The PDK used here is IHP SG13G2 with a modified .lib file: the timing, capacitance and power values were changed, while the .lef, .gds and wire RC files are unchanged. All results below are for the modified .lib, and differ from what the original PDK gives.

**config.mk**
```make
export PLATFORM = ihp-sg13g2
export DESIGN_NAME = cpu_pc_stack_reg_flat
export DESIGN_NICKNAME = d
export VERILOG_FILES = /design/src/rtl/cpu_pc_stack_reg_if.sv /design/src/rtl/cpu_pc_stack_reg.sv /design/src/flat_wrapper.sv
export SDC_FILE = /design/constraint.sdc
export NUM_CORES = 1
export LEC_CHECK = 0
export ABC_AREA = 1
export CAP_MARGIN = 10
export CORE_MARGIN = 22
export CORE_UTILIZATION = 45
export CTS_BUF_LIST = sg13g2_buf_16
export DETAILED_ROUTE_END_ITERATION = 8
export DONT_BUFFER_PORTS = 1
export HOLD_SLACK_MARGIN = 0.03
export LIB_FILES = /design/modified/sg13g2_stdcell_typ_1p20V_25C.lib
export MAX_ROUTING_LAYER = Metal4
export PLACE_DENSITY = 0.64
export SETUP_SLACK_MARGIN = 0.15
export SYNTH_ARGS = -nofsm -noshare
export SYNTH_HDL_FRONTEND = slang
export SYNTH_SLANG_ARGS = --single-unit
```
**constraint.sdc**
```tcl
create_clock -name clk -period 2.3 [get_ports clk]
set_input_delay 0.575 -clock clk [delete_from_list [all_inputs] [get_ports clk]]
set_output_delay 0.575 -clock clk [all_outputs]
set_load 0.02 [all_outputs]
```
**src/rtl/cpu_pc_stack_reg_if.sv**
```systemverilog
// cpu_pc_stack_reg_if
// Bus between the control unit and the program-counter register.
//   master : control unit; drives d and the load/inc/call/ret/hold strobes,
//            and observes the PC, stack occupancy and status flags.
//   slave  : the PC register itself.
// Parameters N (PC width) and DEPTH (return-stack entries) must match the
// cpu_pc_stack_reg instance this interface is connected to.
interface cpu_pc_stack_reg_if #(
    parameter int N     = 8,
    parameter int DEPTH = 4
);
    localparam int SP_W = $clog2(DEPTH + 1);

    logic [N-1:0]    d;
    logic            load;
    logic            inc;
    logic            call;
    logic            ret;
    logic            hold;
    logic [N-1:0]    q;
    logic [SP_W-1:0] sp;
    logic            full;
    logic            empty;
    logic            wrap;
    logic            conflict;
    logic            ovf_err;
    logic            unf_err;

    modport master (
        output d, load, inc, call, ret, hold,
        input  q, sp, full, empty, wrap, conflict, ovf_err, unf_err
    );

    modport slave (
        input  d, load, inc, call, ret, hold,
        output q, sp, full, empty, wrap, conflict, ovf_err, unf_err
    );
endinterface

```
**src/rtl/cpu_pc_stack_reg.sv**
```systemverilog
// cpu_pc_stack_reg
// Program-counter register for the fetch path, with a configurable increment
// step, a DEPTH-entry call/return stack, a stall input, wrap detection and
// sticky stack error flags.
// Ports:
//   clk  : rising-edge clock
//   rst  : synchronous active-high reset (overrides hold and all strobes)
//   bus  : cpu_pc_stack_reg_if.slave
//          in : d, load, inc, call, ret, hold
//          out: q (PC), sp (occupancy 0..DEPTH), full, empty,
//               wrap / conflict (one-cycle pulses), ovf_err / unf_err (sticky)
module cpu_pc_stack_reg #(
    parameter int           N       = 8,
    parameter int           DEPTH   = 4,
    parameter int           STEP    = 1,
    parameter logic [N-1:0] RST_VAL = '0
) (
    input logic               clk,
    input logic               rst,
    cpu_pc_stack_reg_if.slave bus
);
    localparam int              SP_W   = $clog2(DEPTH + 1);
    localparam int              AW     = (DEPTH > 1) ? $clog2(DEPTH) : 1;
    localparam logic [N:0]      STEP_X = (N + 1)'(STEP);
    localparam logic [SP_W-1:0] SP_MAX = SP_W'(DEPTH);
    localparam logic [SP_W-1:0] SP_ONE = SP_W'(1);

    logic [N-1:0]    stack [DEPTH];
    logic [N-1:0]    q_r;
    logic [SP_W-1:0] sp_r;
    logic            wrap_r;
    logic            conflict_r;
    logic            ovf_r;
    logic            unf_r;

    logic [N:0]      next_seq;   // {carry, q + STEP}
    logic            full;
    logic            empty;
    logic            multi;
    logic            push;
    logic [AW-1:0]   wr_idx;
    logic [AW-1:0]   rd_idx;

    always_comb begin
        next_seq = {1'b0, q_r} + STEP_X;
        full     = (sp_r == SP_MAX);
        empty    = (sp_r == '0);
        multi    = ($countones({bus.load, bus.inc, bus.call, bus.ret}) > 1);
        push     = !rst && !bus.hold && !multi && bus.call && !full;
        // Entries 0..DEPTH-1; sp itself needs one extra bit to represent DEPTH.
        wr_idx   = AW'(sp_r);
        rd_idx   = AW'(sp_r - SP_ONE);
    end

    // ---- return stack storage (not cleared by reset) ----
    always_ff @(posedge clk) begin
        if (push) begin
            stack[wr_idx] <= next_seq[N-1:0];
        end
    end

    // ---- PC, stack pointer and status flags ----
    always_ff @(posedge clk) begin
        if (rst) begin
            q_r        <= RST_VAL;
            sp_r       <= '0;
            wrap_r     <= 1'b0;
            conflict_r <= 1'b0;
            ovf_r      <= 1'b0;
            unf_r      <= 1'b0;
        end else begin
            wrap_r     <= 1'b0;
            conflict_r <= 1'b0;
            if (!bus.hold) begin
                if (multi) begin
                    conflict_r <= 1'b1;
                end else if (bus.load) begin
                    q_r <= bus.d;
                end else if (bus.inc) begin
                    q_r    <= next_seq[N-1:0];
                    wrap_r <= next_seq[N];
                end else if (bus.call) begin
                    if (full) begin
                        ovf_r <= 1'b1;
                    end else begin
                        q_r    <= bus.d;
                        sp_r   <= sp_r + SP_ONE;
                        wrap_r <= next_seq[N];
                    end
                end else if (bus.ret) begin
                    if (empty) begin
                        unf_r <= 1'b1;
                    end else begin
                        q_r  <= stack[rd_idx];
                        sp_r <= sp_r - SP_ONE;
                    end
                end
            end
        end
    end

    assign bus.q        = q_r;
    assign bus.sp       = sp_r;
    assign bus.full     = full;
    assign bus.empty    = empty;
    assign bus.wrap     = wrap_r;
    assign bus.conflict = conflict_r;
    assign bus.ovf_err  = ovf_r;
    assign bus.unf_err  = unf_r;
endmodule

```
**src/flat_wrapper.sv**
```systemverilog
// flat-port wrapper written by rule: the top's interface ports become plain ports
module cpu_pc_stack_reg_flat 
#(
    parameter int           N       = 8,
    parameter int           DEPTH   = 4,
    parameter int           STEP    = 1,
    parameter logic [N-1:0] RST_VAL = '0
)
  (clk, rst, bus_d, bus_load, bus_inc, bus_call, bus_ret, bus_hold, bus_q, bus_sp, bus_full, bus_empty, bus_wrap, bus_conflict, bus_ovf_err, bus_unf_err);
  cpu_pc_stack_reg_if #(.N(N), .DEPTH(DEPTH)) bus_i ();
  input logic clk;
  input logic rst;
  input wire logic [$bits(bus_i.d)-1:0] bus_d;
  input wire logic [$bits(bus_i.load)-1:0] bus_load;
  input wire logic [$bits(bus_i.inc)-1:0] bus_inc;
  input wire logic [$bits(bus_i.call)-1:0] bus_call;
  input wire logic [$bits(bus_i.ret)-1:0] bus_ret;
  input wire logic [$bits(bus_i.hold)-1:0] bus_hold;
  output wire logic [$bits(bus_i.q)-1:0] bus_q;
  output wire logic [$bits(bus_i.sp)-1:0] bus_sp;
  output wire logic [$bits(bus_i.full)-1:0] bus_full;
  output wire logic [$bits(bus_i.empty)-1:0] bus_empty;
  output wire logic [$bits(bus_i.wrap)-1:0] bus_wrap;
  output wire logic [$bits(bus_i.conflict)-1:0] bus_conflict;
  output wire logic [$bits(bus_i.ovf_err)-1:0] bus_ovf_err;
  output wire logic [$bits(bus_i.unf_err)-1:0] bus_unf_err;
  assign bus_i.d = bus_d;
  assign bus_i.load = bus_load;
  assign bus_i.inc = bus_inc;
  assign bus_i.call = bus_call;
  assign bus_i.ret = bus_ret;
  assign bus_i.hold = bus_hold;
  assign bus_q = bus_i.q;
  assign bus_sp = bus_i.sp;
  assign bus_full = bus_i.full;
  assign bus_empty = bus_i.empty;
  assign bus_wrap = bus_i.wrap;
  assign bus_conflict = bus_i.conflict;
  assign bus_ovf_err = bus_i.ovf_err;
  assign bus_unf_err = bus_i.unf_err;
  cpu_pc_stack_reg #(.N(N), .DEPTH(DEPTH), .STEP(STEP), .RST_VAL(RST_VAL)) u_core (.clk(clk), .rst(rst), .bus(bus_i));
endmodule
```
**ihp-sg13g2_excerpts/config.mk**
```make
# From ihp-sg13g2/config.mk (excerpt)
# The design's config.mk overrides what is set with ?=.
export DONT_USE_CELLS += \
sg13g2_lgcp_1 \
sg13g2_sighold \
sg13g2_slgcp_1 \
sg13g2_dfrbp_2
export MIN_ROUTING_LAYER    ?= Metal2
export MAX_ROUTING_LAYER    ?= Metal5
```
**ihp-sg13g2_excerpts/tech.lef**
```lef
# From ihp-sg13g2/lef/sg13g2_tech.lef (excerpt)
LAYER Metal1
  TYPE ROUTING ;
  DIRECTION HORIZONTAL ;
  PITCH 0.42 ;
  WIDTH 0.16 ;
END Metal1
LAYER Metal2
  TYPE ROUTING ;
  DIRECTION VERTICAL ;
  PITCH 0.48 ;
  WIDTH 0.20 ;
END Metal2
LAYER Metal3
  TYPE ROUTING ;
  DIRECTION HORIZONTAL ;
  PITCH 0.42 ;
  WIDTH 0.20 ;
END Metal3
LAYER Metal4
  TYPE ROUTING ;
  DIRECTION VERTICAL ;
  PITCH 0.48 ;
  WIDTH 0.20 ;
END Metal4
LAYER Metal5
  TYPE ROUTING ;
  DIRECTION HORIZONTAL ;
  PITCH 0.42 ;
  WIDTH 0.20 ;
END Metal5
# From ihp-sg13g2/lef/sg13g2_stdcell.lef (excerpt)
SITE CoreSite
  CLASS CORE ;
  SIZE 0.48 BY 3.78 ;
END CoreSite
```
**ihp-sg13g2_excerpts/setRC.tcl**
```tcl
# From ihp-sg13g2/setRC.tcl (excerpt)
# kohm/um and pF/um, for estimates until the routed wires are extracted.
set_layer_rc -layer Metal2 -resistance 2.53519E-03 -capacitance 1.69121E-04
set_layer_rc -layer Metal3 -resistance 1.54329E-03 -capacitance 1.82832E-04
set_layer_rc -layer Metal4 -resistance 6.31424E-04 -capacitance 1.66454E-04
set_layer_rc -layer Metal5 -resistance 6.84051E-04 -capacitance 8.57431E-05
set_wire_rc -signal -resistance 2.07259E-03 -capacitance 1.73072E-04
set_wire_rc -clock -resistance 2.48603E-03 -capacitance 1.44812E-04
```
**ihp-sg13g2_excerpts/modified/cells.lib**
```liberty
/* modified .lib (not the original values) */
/* Excerpt of the modified library that the flow read. Cells: for some kinds of gate, the type with
   the most instances after synthesis (run 1). It also covers part of the worst setup path after
   synthesis (run 1). Delay tables are given for some arcs of that path, cut to the rows and columns
   near its slews and loads. Of an arc's conditions, only those that set its delay on the path are
   kept. The other tables are samples, cut to their first index points. Everything else is left out.
   */
/* /design/modified/sg13g2_stdcell_typ_1p20V_25C.lib (modified) */
library (sg13g2_stdcell_typ_1p20V_25C) {
  delay_model : table_lookup;
  capacitive_load_unit (1,pf);
  leakage_power_unit : "1pW";
  time_unit : "1ns";
  voltage_unit : "1V";
  nom_voltage : 1.2;
  power_lut_template (POWER_7x7ds1) {
    variable_1 : input_transition_time;
    variable_2 : total_output_net_capacitance;
  }
  lu_table_template (TIMING_DELAY_7x7ds1) {
    variable_1 : input_net_transition;
    variable_2 : total_output_net_capacitance;
  }
  power_lut_template (passive_POWER_7x1ds1) {
    variable_1 : input_transition_time;
  }
  cell (sg13g2_a21oi_1) {
    area : 9.072;
    cell_leakage_power : 192.321;
    pin (Y) {
      direction : "output";
      function : "!((A1*A2)+B1)";
      max_capacitance : 0.3;
      timing () {
        related_pin : "B1";
        timing_sense : negative_unate;
        timing_type : combinational;
        when : "(A1 * !A2)";
        cell_rise (TIMING_DELAY_7x7ds1) {
          index_1 ("0.0186, 0.0966");
          index_2 ("0.001, 0.0234");
          values ( \
            "0.0398266, 0.160094", \
            "0.0643268, 0.191807" \
          );
        }
      }
      internal_power () {
        related_pin : "B1";
        rise_power (POWER_7x7ds1) {
          index_1 ("0.0186, 0.0966, 0.174");
          index_2 ("0.001, 0.0234");
          values ( \
            "0.00189611, 0.00227442", \
            "0.00184585, 0.00206401", \
            "0.00197606, 0.00199928" \
          );
        }
      }
    }
    pin (A1) {
      direction : "input";
      capacitance : 0.00301392;
    }
    pin (A2) {
      direction : "input";
      capacitance : 0.00304949;
    }
    pin (B1) {
      direction : "input";
      capacitance : 0.00287829;
    }
  }
  cell (sg13g2_and2_2) {
    area : 10.8864;
    pin (X) {
      direction : "output";
      function : "(A*B)";
      max_capacitance : 0.6;
      timing () {
        related_pin : "A";
        timing_sense : positive_unate;
        timing_type : combinational;
        cell_fall (TIMING_DELAY_7x7ds1) {
          index_1 ("0.0186, 0.0966");
          index_2 ("0.001, 0.0468");
          values ( \
            "0.0460153, 0.0883054", \
            "0.0711955, 0.114182" \
          );
        }
      }
    }
    pin (A) {
      direction : "input";
      capacitance : 0.00324946;
    }
    pin (B) {
      direction : "input";
      capacitance : 0.00326812;
    }
  }
  cell (sg13g2_and3_1) {
    area : 12.7008;
    cell_leakage_power : 209.727;
    pin (X) {
      direction : "output";
      function : "(A*B*C)";
      max_capacitance : 0.3;
    }
    pin (A) {
      direction : "input";
      capacitance : 0.00324572;
    }
    pin (B) {
      direction : "input";
      capacitance : 0.00321844;
    }
    pin (C) {
      direction : "input";
      capacitance : 0.00322877;
    }
  }
  cell (sg13g2_buf_8) {
    area : 23.5872;
    cell_leakage_power : 997.474;
    pin (X) {
      direction : "output";
      function : "A";
      max_capacitance : 2.4;
      timing () {
        related_pin : "A";
        timing_sense : positive_unate;
        timing_type : combinational;
        cell_rise (TIMING_DELAY_7x7ds1) {
          index_1 ("0.0186, 0.0966, 0.174");
          index_2 ("0.001, 0.1872");
          values ( \
            "0.0346396, 0.0798008", \
            "0.0580807, 0.103971", \
            "0.0733311, 0.120439" \
          );
        }
      }
    }
    pin (A) {
      direction : "input";
      capacitance : 0.00856578;
    }
  }
  cell (sg13g2_dfrbpq_1) {
    area : 48.9888;
    cell_leakage_power : 612.619;
    pin (Q) {
      direction : "output";
      function : "IQ";
      max_capacitance : 0.3;
      timing () {
        related_pin : "CLK";
        timing_sense : non_unate;
        timing_type : rising_edge;
        cell_rise (TIMING_DELAY_7x7ds1) {
          index_1 ("0.0186, 0.0966, 0.174");
          index_2 ("0.001, 0.0234, 0.039");
          values ( \
            "0.162564, 0.230418, 0.275467", \
            "0.201638, 0.27009, 0.315259", \
            "0.228334, 0.29666, 0.341818" \
          );
        }
      }
    }
    pin (CLK) {
      direction : "input";
      capacitance : 0.00390525;
      internal_power () {
        rise_power (passive_POWER_7x1ds1) {
          index_1 ("0.0186, 0.0966");
          values ( \
            "0.0082851, 0.00799537" \
          );
        }
      }
    }
    pin (D) {
      direction : "input";
      capacitance : 0.00200166;
    }
    pin (RESET_B) {
      direction : "input";
      capacitance : 0.00717219;
    }
    ff (IQ,IQN) {
      clear : "RESET_B'";
      clocked_on : "CLK";
      next_state : "D";
    }
  }
  cell (sg13g2_inv_1) {
    area : 5.4432;
    cell_leakage_power : 81.9042;
    pin (Y) {
      direction : "output";
      function : "!(A)";
      max_capacitance : 0.3;
      timing () {
        related_pin : "A";
        timing_sense : negative_unate;
        timing_type : combinational;
        cell_rise (TIMING_DELAY_7x7ds1) {
          index_1 ("0.0186, 0.0966");
          index_2 ("0.001, 0.0234, 0.039");
          values ( \
            "0.0148066, 0.0611258, 0.0922586", \
            "0.02868, 0.0917129, 0.124086" \
          );
        }
      }
    }
    pin (A) {
      direction : "input";
      capacitance : 0.00412913;
    }
  }
  cell (sg13g2_nand2_1) {
    area : 7.2576;
    cell_leakage_power : 110.494;
    pin (Y) {
      direction : "output";
      function : "!(A*B)";
      max_capacitance : 0.3;
    }
    pin (A) {
      direction : "input";
      capacitance : 0.00308795;
    }
    pin (B) {
      direction : "input";
      capacitance : 0.00318659;
    }
  }
  cell (sg13g2_nand2_2) {
    area : 10.8864;
    pin (Y) {
      direction : "output";
      function : "!(A*B)";
      max_capacitance : 0.6;
      timing () {
        related_pin : "A";
        timing_sense : negative_unate;
        timing_type : combinational;
        cell_fall (TIMING_DELAY_7x7ds1) {
          index_1 ("0.0186, 0.0966, 0.174");
          index_2 ("0.001, 0.0468, 0.078");
          values ( \
            "0.0313677, 0.14519, 0.220333", \
            "0.0549905, 0.19197, 0.268026", \
            "0.0683191, 0.232603, 0.313324" \
          );
        }
      }
    }
    pin (A) {
      direction : "input";
      capacitance : 0.00598303;
    }
    pin (B) {
      direction : "input";
      capacitance : 0.00611305;
    }
  }
  cell (sg13g2_nor2_1) {
    area : 7.2576;
    cell_leakage_power : 144.287;
    pin (Y) {
      direction : "output";
      function : "!(A+B)";
      max_capacitance : 0.3;
      internal_power () {
        related_pin : "B";
        rise_power (POWER_7x7ds1) {
          index_1 ("0.0186, 0.0966");
          index_2 ("0.001, 0.0234, 0.039");
          values ( \
            "0.00150292, 0.00178403, 0.00178571", \
            "0.00144679, 0.0016136, 0.0016375" \
          );
        }
      }
    }
    pin (A) {
      direction : "input";
      capacitance : 0.00431777;
    }
    pin (B) {
      direction : "input";
      capacitance : 0.00414507;
    }
  }
  cell (sg13g2_nor3_2) {
    area : 16.3296;
    pin (Y) {
      direction : "output";
      function : "!(A+B+C)";
      max_capacitance : 0.6;
      timing () {
        related_pin : "C";
        timing_sense : negative_unate;
        timing_type : combinational;
        cell_rise (TIMING_DELAY_7x7ds1) {
          index_1 ("0.0186, 0.0966, 0.174");
          index_2 ("0.001, 0.0468");
          values ( \
            "0.0453719, 0.248455", \
            "0.0681369, 0.277182", \
            "0.0821153, 0.307179" \
          );
        }
      }
    }
    pin (A) {
      direction : "input";
      capacitance : 0.00817876;
    }
    pin (B) {
      direction : "input";
      capacitance : 0.00816756;
    }
    pin (C) {
      direction : "input";
      capacitance : 0.00791203;
    }
  }
  cell (sg13g2_o21ai_1) {
    area : 9.072;
    cell_leakage_power : 224.153;
    pin (Y) {
      direction : "output";
      function : "!((A1+A2)*B1)";
      max_capacitance : 0.3;
      timing () {
        related_pin : "B1";
        timing_sense : negative_unate;
        timing_type : combinational;
        when : "(!A1 * A2)";
        cell_fall (TIMING_DELAY_7x7ds1) {
          index_1 ("0.0186, 0.0966");
          index_2 ("0.001, 0.0234");
          values ( \
            "0.0320591, 0.131692", \
            "0.0538846, 0.17315" \
          );
        }
      }
    }
    pin (A1) {
      direction : "input";
      capacitance : 0.0043493;
    }
    pin (A2) {
      direction : "input";
      capacitance : 0.00430937;
    }
    pin (B1) {
      direction : "input";
      capacitance : 0.00414042;
    }
  }
  cell (sg13g2_or2_1) {
    area : 9.072;
    cell_leakage_power : 164.3;
    pin (X) {
      direction : "output";
      function : "(A+B)";
      max_capacitance : 0.3;
      timing () {
        related_pin : "A";
        timing_sense : positive_unate;
        timing_type : combinational;
        cell_rise (TIMING_DELAY_7x7ds1) {
          index_1 ("0.0186, 0.0966, 0.174");
          index_2 ("0.001, 0.0234");
          values ( \
            "0.0360747, 0.0782982", \
            "0.0598595, 0.102418", \
            "0.0751981, 0.118313" \
          );
        }
      }
    }
    pin (A) {
      direction : "input";
      capacitance : 0.00234531;
    }
    pin (B) {
      direction : "input";
      capacitance : 0.00218226;
    }
  }
  cell (sg13g2_tiehi) {
    area : 7.2576;
    cell_leakage_power : 90.5831;
    pin (L_HI) {
      direction : "output";
      function : "1";
    }
  }
  cell (sg13g2_xnor2_1) {
    area : 14.5152;
    cell_leakage_power : 344.738;
    pin (Y) {
      direction : "output";
      function : "!(A^B)";
      max_capacitance : 0.3;
      timing () {
        related_pin : "A";
        timing_sense : non_unate;
        timing_type : combinational;
        cell_rise (TIMING_DELAY_7x7ds1) {
          index_1 ("0.0186, 0.0966, 0.174");
          index_2 ("0.001, 0.0234");
          values ( \
            "0.0402531, 0.137947", \
            "0.060634, 0.161751", \
            "0.0732949, 0.182312" \
          );
        }
      }
    }
    pin (A) {
      direction : "input";
      capacitance : 0.00522826;
    }
    pin (B) {
      direction : "input";
      capacitance : 0.00473213;
    }
  }
}
```
Results with the modified .lib:
Use of the excerpt's cells after synthesis (run 1)

Cells by type:

| library cell                  | count | area of all instances (um2) |
|---|---|---|
| a21oi_1                       | 63    | 571.5 |
| dfrbpq_1                      | 47    | 2302.5 |
| nor2_1                        | 39    | 283.0 |
| inv_1                         | 23    | 125.2 |
| o21ai_1                       | 17    | 154.2 |
| nand2_1                       | 15    | 108.9 |
| or2_1                         | 6     | 54.4 |
| xnor2_1                       | 5     | 72.6 |
| and3_1                        | 5     | 63.5 |
| buf_8                         | 4     | 94.3 |
| nand2_2                       | 2     | 21.8 |
| nor3_2                        | 1     | 16.3 |
| and2_2                        | 1     | 10.9 |
| tiehi                         | 1     | 7.3 |
| types not in the excerpt (14) | 47    | 503.9 |
| total                         | 276   | 4390.3 |

Worst setup path after synthesis (run 1), arc by arc

Ideal clock, no wire load.

Kind: input to register
Input arrival: 0.5750 ns

Arc by arc:

| library cell | timing arc | edge in and out | input transition (ns) | fanout | output load (pF) | cell delay (ns) |
|---|---|---|---|---|---|---|
| nor2_2       | A to Y     | fall to rise    | 0.0000                | 3      | 0.0119           | 0.0642 |
| o21ai_1      | B1 to Y    | rise to fall    | 0.0633                | 2      | 0.0073           | 0.0757 |
| and2_2       | A to X     | fall to fall    | 0.0659                | 2      | 0.0109           | 0.0706 |
| nor3_2       | C to Y     | fall to rise    | 0.0222                | 2      | 0.0093           | 0.0834 |
| nand2_2      | A to Y     | rise to fall    | 0.0924                | 4      | 0.0312           | 0.1431 |
| nor2_2       | B to Y     | fall to rise    | 0.1244                | 7      | 0.0342           | 0.1733 |
| buf_8        | A to X     | rise to rise    | 0.1629                | 10     | 0.0442           | 0.0820 |
| nor2_2       | B to Y     | rise to fall    | 0.0256                | 1      | 0.0028           | 0.0234 |
| a21oi_1      | B1 to Y    | fall to rise    | 0.0232                | 1      | 0.0020           | 0.0466 |

Arrival time: 1.3372 ns
Required time: 2.1729 ns
Slack: 0.8358 ns

Results with the modified .lib:
==> results of run 1 <==
-- logic make-up (layout without fill, tap and decap cells) --
family                    after synthesis  count (layout)  synth area share [%]
AOI/OAI and AO/OA                      97              97                  21.0
xor gates and xnor gates                7               7                  2.31
buffers and inverters                  33              52                  5.99
DFF                                    47              47                  52.4
other                                   1              47                 0.165
and+or+nand+nor                        91              91                  18.1
-- power by group through the flow --
| stage | logic, uW | clock network (uW) | registers [uW] |
|---|---|---|---|
| after CTS | 122 | 587 | 965 |
| after global placement | 118 | 0 | 968 |
| after detailed placement | 121 | 0 | 969 |
| after global routing | 141 | 616 | 972 |
| after floorplan | 95.5 | 0 | 959 |
| final | 122 | 572 | 965 |
-- through the flow --
stage | setup WS [ns] | instances
global route | 0.630 | 341
floorplan | 0.836 | 322
finish | 0.697 | 341
CTS | 0.709 | 341
detailed placement | 0.601 | 331
global placement | 0.647 | 331
-- how the worst min path moves through the flow --
stage                              end  cells after the start
floorplan           u_core.stack[1][6]                      2
global placement    u_core.stack[0][2]                      2
detailed placement  u_core.stack[1][1]                      2
CTS                 u_core.stack[1][1]                      2
global route        u_core.stack[0][2]                      2
finish              u_core.stack[1][3]                      2
-- layer usage --
metal | up-vias | global-route usage, % | share of wire, %
Metal1 | 1060 | - | -
Metal2 | 886 | 14.8 | 54
Metal3 | 34 | 8.72 | 43
Metal4 | 0 | 0 | 2.8
Metal5 | - | - | 0
-- registers in the layout, indices dropped and copies added, names as in the netlist --
signal and flops:
u_core.stack 32, u_core.bus.q 8, u_core.bus.sp 3, u_core.bus.conflict 1, u_core.bus.ovf_err 1, u_core.bus.unf_err 1
u_core.bus.wrap 1
-- critical path: stages --
cell     delay [ns]
nor2_2         0.08
o21ai_1        0.09
and2_2         0.07
nor3_2         0.09
nand2_2        0.16
nor2_2         0.17
buf_1          0.10
buf_1          0.11
nor2_1         0.05
a21oi_1        0.06
-- cell usage in the layout, fill, tap and decap left out --
cell,Yosys,final
buf_16,0,9
and2_1,1,1
and2_2,1,1
a21oi_1,63,63
or2_1,6,6
nand2_2,2,2
nand2_1,15,15
and4_1,1,1
nor2b_1,1,1
a22oi_1,14,14
xor2_1,2,2
a21oi_2,3,3
nor2_2,11,11
o21ai_1,17,17
nand4_1,2,2
inv_2,3,3
nand3_1,1,1
xnor2_1,5,5
nor2_1,39,39
inv_1,23,24
nor3_2,1,1
nor3_1,2,2
dfrbpq_1,47,47
tiehi,1,47
nor2b_2,2,2
nand2b_1,1,1
and3_1,5,5
buf_1,3,16
-- final cells by class --
cell class,count,share of cell area (%)
tie cells,47,6.64
clock inverters,1,0.106
clock buffers,9,7.94
repair buffers,16,2.26
multi-input cells,195,35.4
inverters,26,2.86
flip-flops and latches,47,44.8
==> metrics.md, run 1 <==
| Metric | Value |
|---|---|
| Min-delay src | u_core.stack[1][3] |
| Startpoint Class | primary input |
| Hold Vio Cnt, Final | 0 |
| Number of synthesized register bits | 47 |
| Die width | 143 um |
| Max Slew Vio Count | 0 |
| Post-CTS Setup Repair Bufs | 0 |
| Rows | 25 |
| Core Box Area | 9300 um^2 |
| Antenna Cells | 0 |
| Post-synth top cells | a21oi_1, dfrbpq_1, nor2_1, inv_1, o21ai_1 |
| # clock sinks | 47 |
| Layout area overhead | 17.0% |
| Slew margin rel. | 88.9% |
| Syn. warnings | 1 |
| Vias per cell | 5.81 |
| Antenna violations before repair | 0 |
| Pre-antenna DRT Iters | 4 |
| Final TNS setup | 0 ns |
| Wl on Metal2 | 4270 um |
| PD cells | 323 nW/um^2 |
| Worst reg-to-reg path cell count | 11 |
| Launch point of the worst path | bus_load |
| Clock buffer count from CTS | 9 |
| Most common cell in the netlist | a21oi_1 |
| Ys flop type | dfrbpq_1 |
| R2r endpoint | u_core.bus.q[2] |
| Core Util, Final | 55.3% |
| Largest net degree at the start of global routing | 9 |
| DR iter-0 viols | 77 |
| Crit end category | register |
| Combinational Power Share | 7.3% |
| GRT Total Usage | 7.91% |
| Yosys top cell by area | dfrbpq_1 |
| WP data arrival | 1.57 ns |
| DRC Markers | 0 |
| Sequential share of power | 58.2% |
| Status | completed |
| Final instance area | 5140 um^2 |
| Top-area cell type share of the netlist area | 52.4% |
| GPL Wtd Cong | 0.588 |
| Total gr overflow | 0 |
| Hold Crit Class | register to register |
| Worst skew pair latency | 0.10 ns |
| P_sw | 411 uW |
| Clk pwr share | 34.5% |
| FF/Latch Area | 2300 um^2 |
| Max H-tree Level | 3 |
| Fin Hold WS | 0.307 ns |
| Multi-input logic area | 1820 um^2 |
| Unrepaired setup endpoints after global routing | no |
| WL Metal4 | 218 um |
| Vias in the first global route | 2006 |
| DR WL Metal3 | 3360 um |
| DP Area | 4720 um^2 |
| VDD IR max | 3.54 mV |
| Crit path required time | 2.27 ns |
| Root Driver | buf_16 |
| Tapcells | 0 |
| Detailed placement HPWL | 6210 um |
| Post-cts gate resize count | 0 |
| Final setup fails | 0 |
| Final #Nets | 357 |
| Setup crit end | u_core.stack[3][1] |
| Synth Instances | 276 |
| Synth cell types | 28 |
| Final worst-path cycle share | 69.7% |
| Ranking of synthesized cells by area | dfrbpq_1, a21oi_1, nor2_1, o21ai_1, a22oi_1 |
| Die area | 20400 um^2 |
| Initial core utilization | 47.2% |
| Max-cap viol count | 0 |
| Share of post-route cells with drive strength above 1 | 9.38% |
| Clock Skew | 0.00446 ns |
| R2R Setup Slk | 0.92 ns |
| Max Clock Freq | 624 MHz |
| Crit Path Class | primary input to register |
| FILL cells | 533 |
| # IOs | 32 |
| Drt wl/cell | 23.0 um |
| Cts hold-fix bufs | 0 |
| Worst slew pin tran | 0.279 ns |
| CTS clk-pin slew, worst paths | 0.01 ns |
| Die Height | 143 um |
| WL final | 7850 um |
| Port Buf Inserts | 0 |
| LEAKAGE | 0.433 uW |
| TritonCTS clock tree | done |
| Max-fanout violation count | 0 |
| Via count | 1980 |
| Post-Syn Area | 4390 um^2 |
| Internal power | 1250 uW |
| Switching share of power | 24.8% |
| Final min period | 1.60 ns |
| Mean Syn Cell Area | 15.9 um^2 |
| Max FO, Critical Path | 8 |
| Seq/Total Area, Yosys | 52.4% |
| First-pass GRT wire length | 12500 um |
| Pwr Total | 1660 uW |
| Crit Reg-Reg Startpoint | u_core.bus.sp[1] |
| CTS max path bufs | 2 |
| Routed Antenna Nets | 0 |
No activity file was read; power rests on OpenSTA's default activity.
==> inputs of run 2 (changes only) <==
PLACE_DENSITY = 0.66   (was 0.64)
clock period = 1.4 ns   (was 2.3 ns; I/O delays follow)
Results with the modified .lib:
==> run 2 against run 1 <==
Non-clock buffer count grew 19. Routed wire length grew 6.2%. Clock power grew 65%. Clock-buffer cell count is the same. Final area grew 3.6%.
==> metrics.md, run 2 (synthesized netlist as in run 1, its figures left out) <==
| Metric | Value |
|---|---|
| Tapcells | 0 (unchanged) |
| PD cells | 514 nW/um^2 (+59%) |
| GRT Total Usage | 8.14% (+0.23 points) |
| Final TNS setup | 0 ns (unchanged) |
| Pwr Total | 2740 uW (+65%) |
| CTS clk-pin slew, worst paths | 0.01 ns (about the same) |
| Core Box Area | 9300 um^2 (unchanged) |
| Crit Path Class | primary input to register |
| Max Slew Vio Count | 0 (unchanged) |
| TritonCTS clock tree | done |
| WP data arrival | 1.17 ns (-0.40 ns) |
| Max H-tree Level | 3 (unchanged) |
| First-pass GRT wire length | 12800 um (+2.6%) |
| Die width | 143 um (unchanged) |
| FF/Latch Area | 2310 um^2 (+0.16%) |
| Max-cap viol count | 0 (unchanged) |
| FILL cells | 520 (-2.4%) |
| Clock Skew | 0.00149 ns (-0.00297 ns) |
| VDD IR max | 5.33 mV (+50%) |
| Root Driver | buf_16 |
| Die area | 20400 um^2 (unchanged) |
| Final min period | 1.20 ns |
| Total gr overflow | 0 (unchanged) |
| Crit path required time | 1.36 ns (-0.91 ns) |
| Most frequent cells in the layout | a21oi_1, tiehi, dfrbpq_1, nor2_1, buf_1 |
| Startpoint Class | primary input |
| Max Clock Freq | 831 MHz |
| Crit end category | register |
| Multi-input logic area | 1840 um^2 (+1.3%) |
| Leading cell type in the layout, fill and taps excluded | a21oi_1 |
| Final #Nets | 376 (+5.3%) |
| # clock sinks | 47 (unchanged) |
| DRC Markers | 0 (unchanged) |
| Port Buf Inserts | 0 (unchanged) |
| Final worst-path cycle share | 86.0% |
| Largest register FFs | 32 (unchanged) |
| CTS max path bufs | 2 (unchanged) |
| Via count | 2022 (+2.1%) |
| Largest net degree at the start of global routing | 9 (unchanged) |
| Rows | 25 (unchanged) |
| Drt wl/cell | 23.2 um (+0.55%) |
| Routed Antenna Nets | 0 (unchanged) |
| Pre-antenna DRT Iters | 4 (unchanged) |
| Hold Crit Class | register to register |
| Slew margin rel. | 91.8% (+2.9 points) |
| Die Height | 143 um (unchanged) |
| # IOs | 32 (unchanged) |
| Antenna violations before repair | 0 (unchanged) |
| Initial core utilization | 47.2% (unchanged) |
| Worst reg-to-reg path cell count | 12 (+1) |
| GPL Wtd Cong | 0.602 (+2.5%) |
| Worst slew pin tran | 0.205 ns (-0.0734 ns) |
| Layout area overhead | 21.3% |
| Share of post-route cells with drive strength above 1 | 13.6% (+4.2 points) |
| Worst skew pair latency | 0.10 ns (about the same) |
| Status | completed |
| LEAKAGE | 0.418 uW (-3.4%) |
| Max-fanout violation count | 0 (unchanged) |
| Antenna Cells | 0 (unchanged) |
| Vias in the first global route | 2096 (+4.5%) |
| Detailed placement HPWL | 6480 um (+4.4%) |
| Vias per cell | 5.62 (-3.3%) |
| Unrepaired setup endpoints after global routing | no |
| Clock buffer count from CTS | 9 (unchanged) |
| Largest reg by FF count | u_core.stack |
| Hold Path Stages | 2 (unchanged) |
| Final setup fails | 0 (unchanged) |
| Core Util, Final | 57.3% (+2.0 points) |
| DR iter-0 viols | 124 (+61%) |
| Hold Vio Cnt, Final | 0 (unchanged) |
| WL final | 8340 um (+6.2%) |
| Max FO, Critical Path | 7 (-1) |
-- run 2: cell types whose count changed in the layout (fill, tap and decap cells not counted), sizes merged --
cell / delta
buf: +19
-- run 2: timing repair --
action                     CTS  global route
resized for setup            0            14
setup endpoints to repair   11            26
pin swaps                    1             3
setup buffers                4             6
hold buffers                 0             0
-- run 2: final cells by class --
cell class              count  area share, %
repair buffers             35           5.18
clock inverters             1          0.102
multi-input cells         195           34.6
clock buffers               9           7.67
flip-flops and latches     47           43.3
inverters                  26           2.76
tie cells                  47           6.41
-- run 2: routing by layer --
| layer | routed length (um) | GRT usage, % | share of wire [%] | vias to the layer above |
|---|---|---|---|---|
| Metal2 | 4390 | 14.4 | 53 | 897 |
| Metal1 | - | - | - | 1096 |
| Metal4 | 231 | 0 | 2.8 | 0 |
| Metal3 | 3710 | 9.60 | 45 | 29 |
| Metal5 | 0 | - | 0 | - |
-- run 2: through the flow --
step / cells / cell area (um^2) / worst slack (ns) / hold slack [ns]
after floorplan: 322 / 4720 / 0.161 / 0.291
after global placement: 340 / 4790 / 0.0738 / 0.301
after detailed placement: 340 / 4790 / 0.0323 / 0.305
after CTS: 354 / 5240 / 0.174 / 0.296
after global routing: 360 / 5330 / 0.153 / 0.303
final: 360 / 5330 / 0.196 / 0.307
-- run 2: path summary, 6_finish.rpt --
check	slack [ns]	from	endpoint
setup / recovery	0.20	bus_load	u_core.stack[0][7]
hold reg to reg	0.31	u_core.stack[2][3]	u_core.stack[2][3]
hold / removal	0.31	u_core.stack[2][3]	u_core.stack[2][3]
setup reg to reg	0.28	u_core.bus.sp[0]	u_core.bus.q[2]
-- run 2: power breakdown --
part | switching (uW) | internal, uW
logic | 152 | 61.1
clock network | 462 | 479
registers | 70.4 | 1510
total | 684 | 2050
-- run 2: critical path, stage by stage --
cell and delay [ns]:
nor2_2 0.07, o21ai_1 0.09, and2_2 0.08, nor3_2 0.09
nand2_2 0.06, buf_1 0.09, nor2_2 0.12, buf_1 0.10
nor2_1 0.04, a21oi_1 0.07
==> inputs of run 3 (changes only) <==
ABC_AREA = unset   (was 1)
PLACE_DENSITY = 0.63   (was 0.66)
Results with the modified .lib:
==> run 3 against run 2 <==
Synthesized cell count is 5.8% lower. Sequential power fell by 9%. First-iteration DRC count down 19%. Fmax rose by 4.8%. Routed wire length down 2.8%. Hold slack got worse by 0.0033 ns. Worst setup slack improved by 0.055 ns. Largest power group unchanged. Total power down 7.1%. Synthesized area is 2.6% higher. Non-clock buffer count is 7 lower. Register-to-register slack got worse by 0.02 ns.
==> metrics.md, run 3 <==
| Metric | Value |
|---|---|
| Detailed placement HPWL | 6220 um (-4.0%) |
| Largest reg by FF count | u_core.stack |
| Dpl cells | 310 (-8.8%) |
| Post-synth top cells | dfrbpq_1, nand2_1, o21ai_1, buf_1, nor2_1 |
| Clock buffer count from CTS | 9 (unchanged) |
| FF/Latch Area | 2310 um^2 (unchanged) |
| Ys flop type | dfrbpq_1 |
| Clock Skew | 0.00207 ns (+0.000579 ns) |
| Multi-input logic area | 1920 um^2 (+4.3%) |
| PD cells | 480 nW/um^2 (-6.5%) |
| Via count | 1888 (-6.6%) |
| Antenna Cells | 0 (unchanged) |
| Ranking of synthesized cells by area | dfrbpq_1, o21ai_1, mux4_1, nand2_1, a221oi_1 |
| Max Slew Vio Count | 0 (unchanged) |
| Hold Crit Class | register to register |
| WL final | 8100 um (-2.8%) |
| Final worst slack | 0.251 ns (+0.0546 ns) |
| Synth cell types | 29 (+3.6%) |
| Core Util, Final | 53.9% (-3.3 points) |
| WP data arrival | 1.12 ns (-0.05 ns) |
| Pre-antenna DRT Iters | 4 (unchanged) |
| Max H-tree Level | 3 (unchanged) |
| Post-Syn Area | 4500 um^2 (+2.6%) |
| Port Buf Inserts | 0 (unchanged) |
| DP Worst Slack | 0.154 ns (+0.121 ns) |
| Layout area overhead | 17.5% |
| # clock sinks | 47 (unchanged) |
| Max-cap viol count | 0 (unchanged) |
| Rows | 26 (+4.0%) |
| Final TNS setup | 0 ns (unchanged) |
| Share of post-route cells with drive strength above 1 | 4.57% (-9.0 points) |
| Initial core utilization | 45.9% (-1.3 points) |
| Antenna violations before repair | 0 (unchanged) |
| Total gr overflow | 0 (unchanged) |
| # IOs | 32 (unchanged) |
| Slew margin rel. | 89.6% (-2.2 points) |
| Largest net degree at the start of global routing | 17 (+8) |
| GPL Wtd Cong | 0.653 (+8.4%) |
| Most frequent cells in the layout | tiehi, dfrbpq_1, nand2_1, o21ai_1, buf_1 |
| Largest register FFs | 32 (unchanged) |
| Root Driver | buf_16 |
| Seq/Total Area, Yosys | 51.1% (-1.3 points) |
| Die area | 20700 um^2 (+1.8%) |
| Final worst-path cycle share | 82.1% (-3.9 points) |
| Die Height | 144 um (+0.88%) |
| Vias per cell | 5.76 (+2.5%) |
| TritonCTS clock tree | done |
| Core Box Area | 9810 um^2 (+5.5%) |
| Tapcells | 0 (unchanged) |
| Top-area cell type share of the netlist area | 51.1% (-1.3 points) |
| CTS max path bufs | 2 (unchanged) |
| CTS clk-pin slew, worst paths | 0.02 ns (about the same) |
| Crit Path Class | primary input to register |
| Most common cell in the netlist | dfrbpq_1 |
| Synth Instances | 260 (-5.8%) |
| Syn. warnings | 1 (unchanged) |
| Final min period | 1.15 ns (-0.0546 ns) |
| Final #Nets | 338 (-10%) |
| DR iter-0 viols | 100 (-19%) |
| Final setup fails | 0 (unchanged) |
| Max FO, Critical Path | 12 (+5) |
| Startpoint Class | primary input |
| Finished Layout Cells | 328 (-8.9%) |
| Drt wl/cell | 24.7 um (+6.7%) |
| Hold Vio Cnt, Final | 0 (unchanged) |
| Mean Syn Cell Area | 17.3 um^2 (+8.9%) |
| Status | completed |
| Crit end category | register |
| Die width | 144 um (+0.88%) |
| Unrepaired setup endpoints after global routing | no |
| Number of synthesized register bits | 47 (unchanged) |
| LEAKAGE | 0.474 uW (+13%) |
| Crit path required time | 1.37 ns (about the same) |
| Yosys top cell by area | dfrbpq_1 |
| FILL cells | 541 (+4.0%) |
| Worst skew pair latency | 0.10 ns (about the same) |
| Cts hold-fix bufs | 0 (unchanged) |
| Routed Antenna Nets | 0 (unchanged) |
| DRC Markers | 0 (unchanged) |
| Max-fanout violation count | 0 (unchanged) |
| GRT Total Usage | 7.68% (-0.47 points) |
| VDD IR max | 4.54 mV (-15%) |
| Leading cell type in the layout, fill and taps excluded | tiehi |
| Worst slew pin tran | 0.261 ns (+0.0560 ns) |
| First-pass GRT wire length | 12800 um (-0.23%) |
| Vias in the first global route | 1932 (-7.8%) |
| Max Clock Freq | 870 MHz (+4.8%) |
run 3: cell families after synthesis:
| kind of cell | count (synthesis) | share of synthesized area (%) |
|---|---|---|
| buffers and inverters | 35 | 6.04 |
| AO/OA/AOI/OAI | 64 | 14.3 |
| AND/OR/NAND/NOR | 93 | 17.6 |
| multiplexers | 9 | 7.17 |
| flip-flops | 47 | 51.1 |
| XOR/XNOR | 11 | 3.55 |
| other | 1 | 0.161 |
run 3: per-stage QoR:
| stage | hold slack, ns | instance area [um^2] | total power (uW) |
|---|---|---|---|
| 2_1_floorplan | 0.288 | 4840 | 1550 |
| 3_3_place_gp | 0.298 | 4830 | 1570 |
| 3_5_place_dp | 0.303 | 4830 | 1570 |
| 4_1_cts | 0.308 | 5270 | 2550 |
| 5_1_grt | 0.308 | 5290 | 2630 |
| 6_report | 0.304 | 5290 | 2540 |
run 3: metal layers:
metal	up-vias	GRT usage [%]	routed length [um]
Metal1	1034	-	-
Metal4	0	0	65
Metal5	-	-	0
Metal2	838	14.3	4460
Metal3	16	8.48	3570
run 3: layout make-up:
class	instances	area share (%)
flip-flops and latches	47	43.6
multi-input cells	177	36.3
clock buffers	9	7.71
tie cells	47	6.44
repair buffers	28	3.91
inverters	13	1.34
clock inverters	7	0.720
run 3: report_power, final:
group / internal, uW / switching [uW]
logic: 36.6 / 95.8
registers: 1410 / 23.4
clock network: 487 / 493
total: 1930 / 612
run 3: critical path: stages:
cell,delay (ns)
nand2b_1,0.14
a22oi_1,0.15
a221oi_1,0.10
buf_2,0.06
buf_1,0.09
o21ai_1,0.12
nor2b_1,0.11
run 3: path summary, 6_finish.rpt:
path	cells past startpoint	to	slack, ns	startpoint
max reg2reg	6	u_core.bus.q[4]	0.26	u_core.bus.q[3]
min	2	u_core.stack[3][2]	0.30	u_core.stack[3][2]
min reg2reg	2	u_core.stack[3][2]	0.30	u_core.stack[3][2]
max	7	u_core.bus.q[7]	0.25	bus_inc
run 3: what timing repair did:
| action | CTS | global route |
|---|---|---|
| endpoints found under the setup margin | 0 | 6 |
| setup buffers | 0 | 2 |
| resized for setup | 0 | 1 |
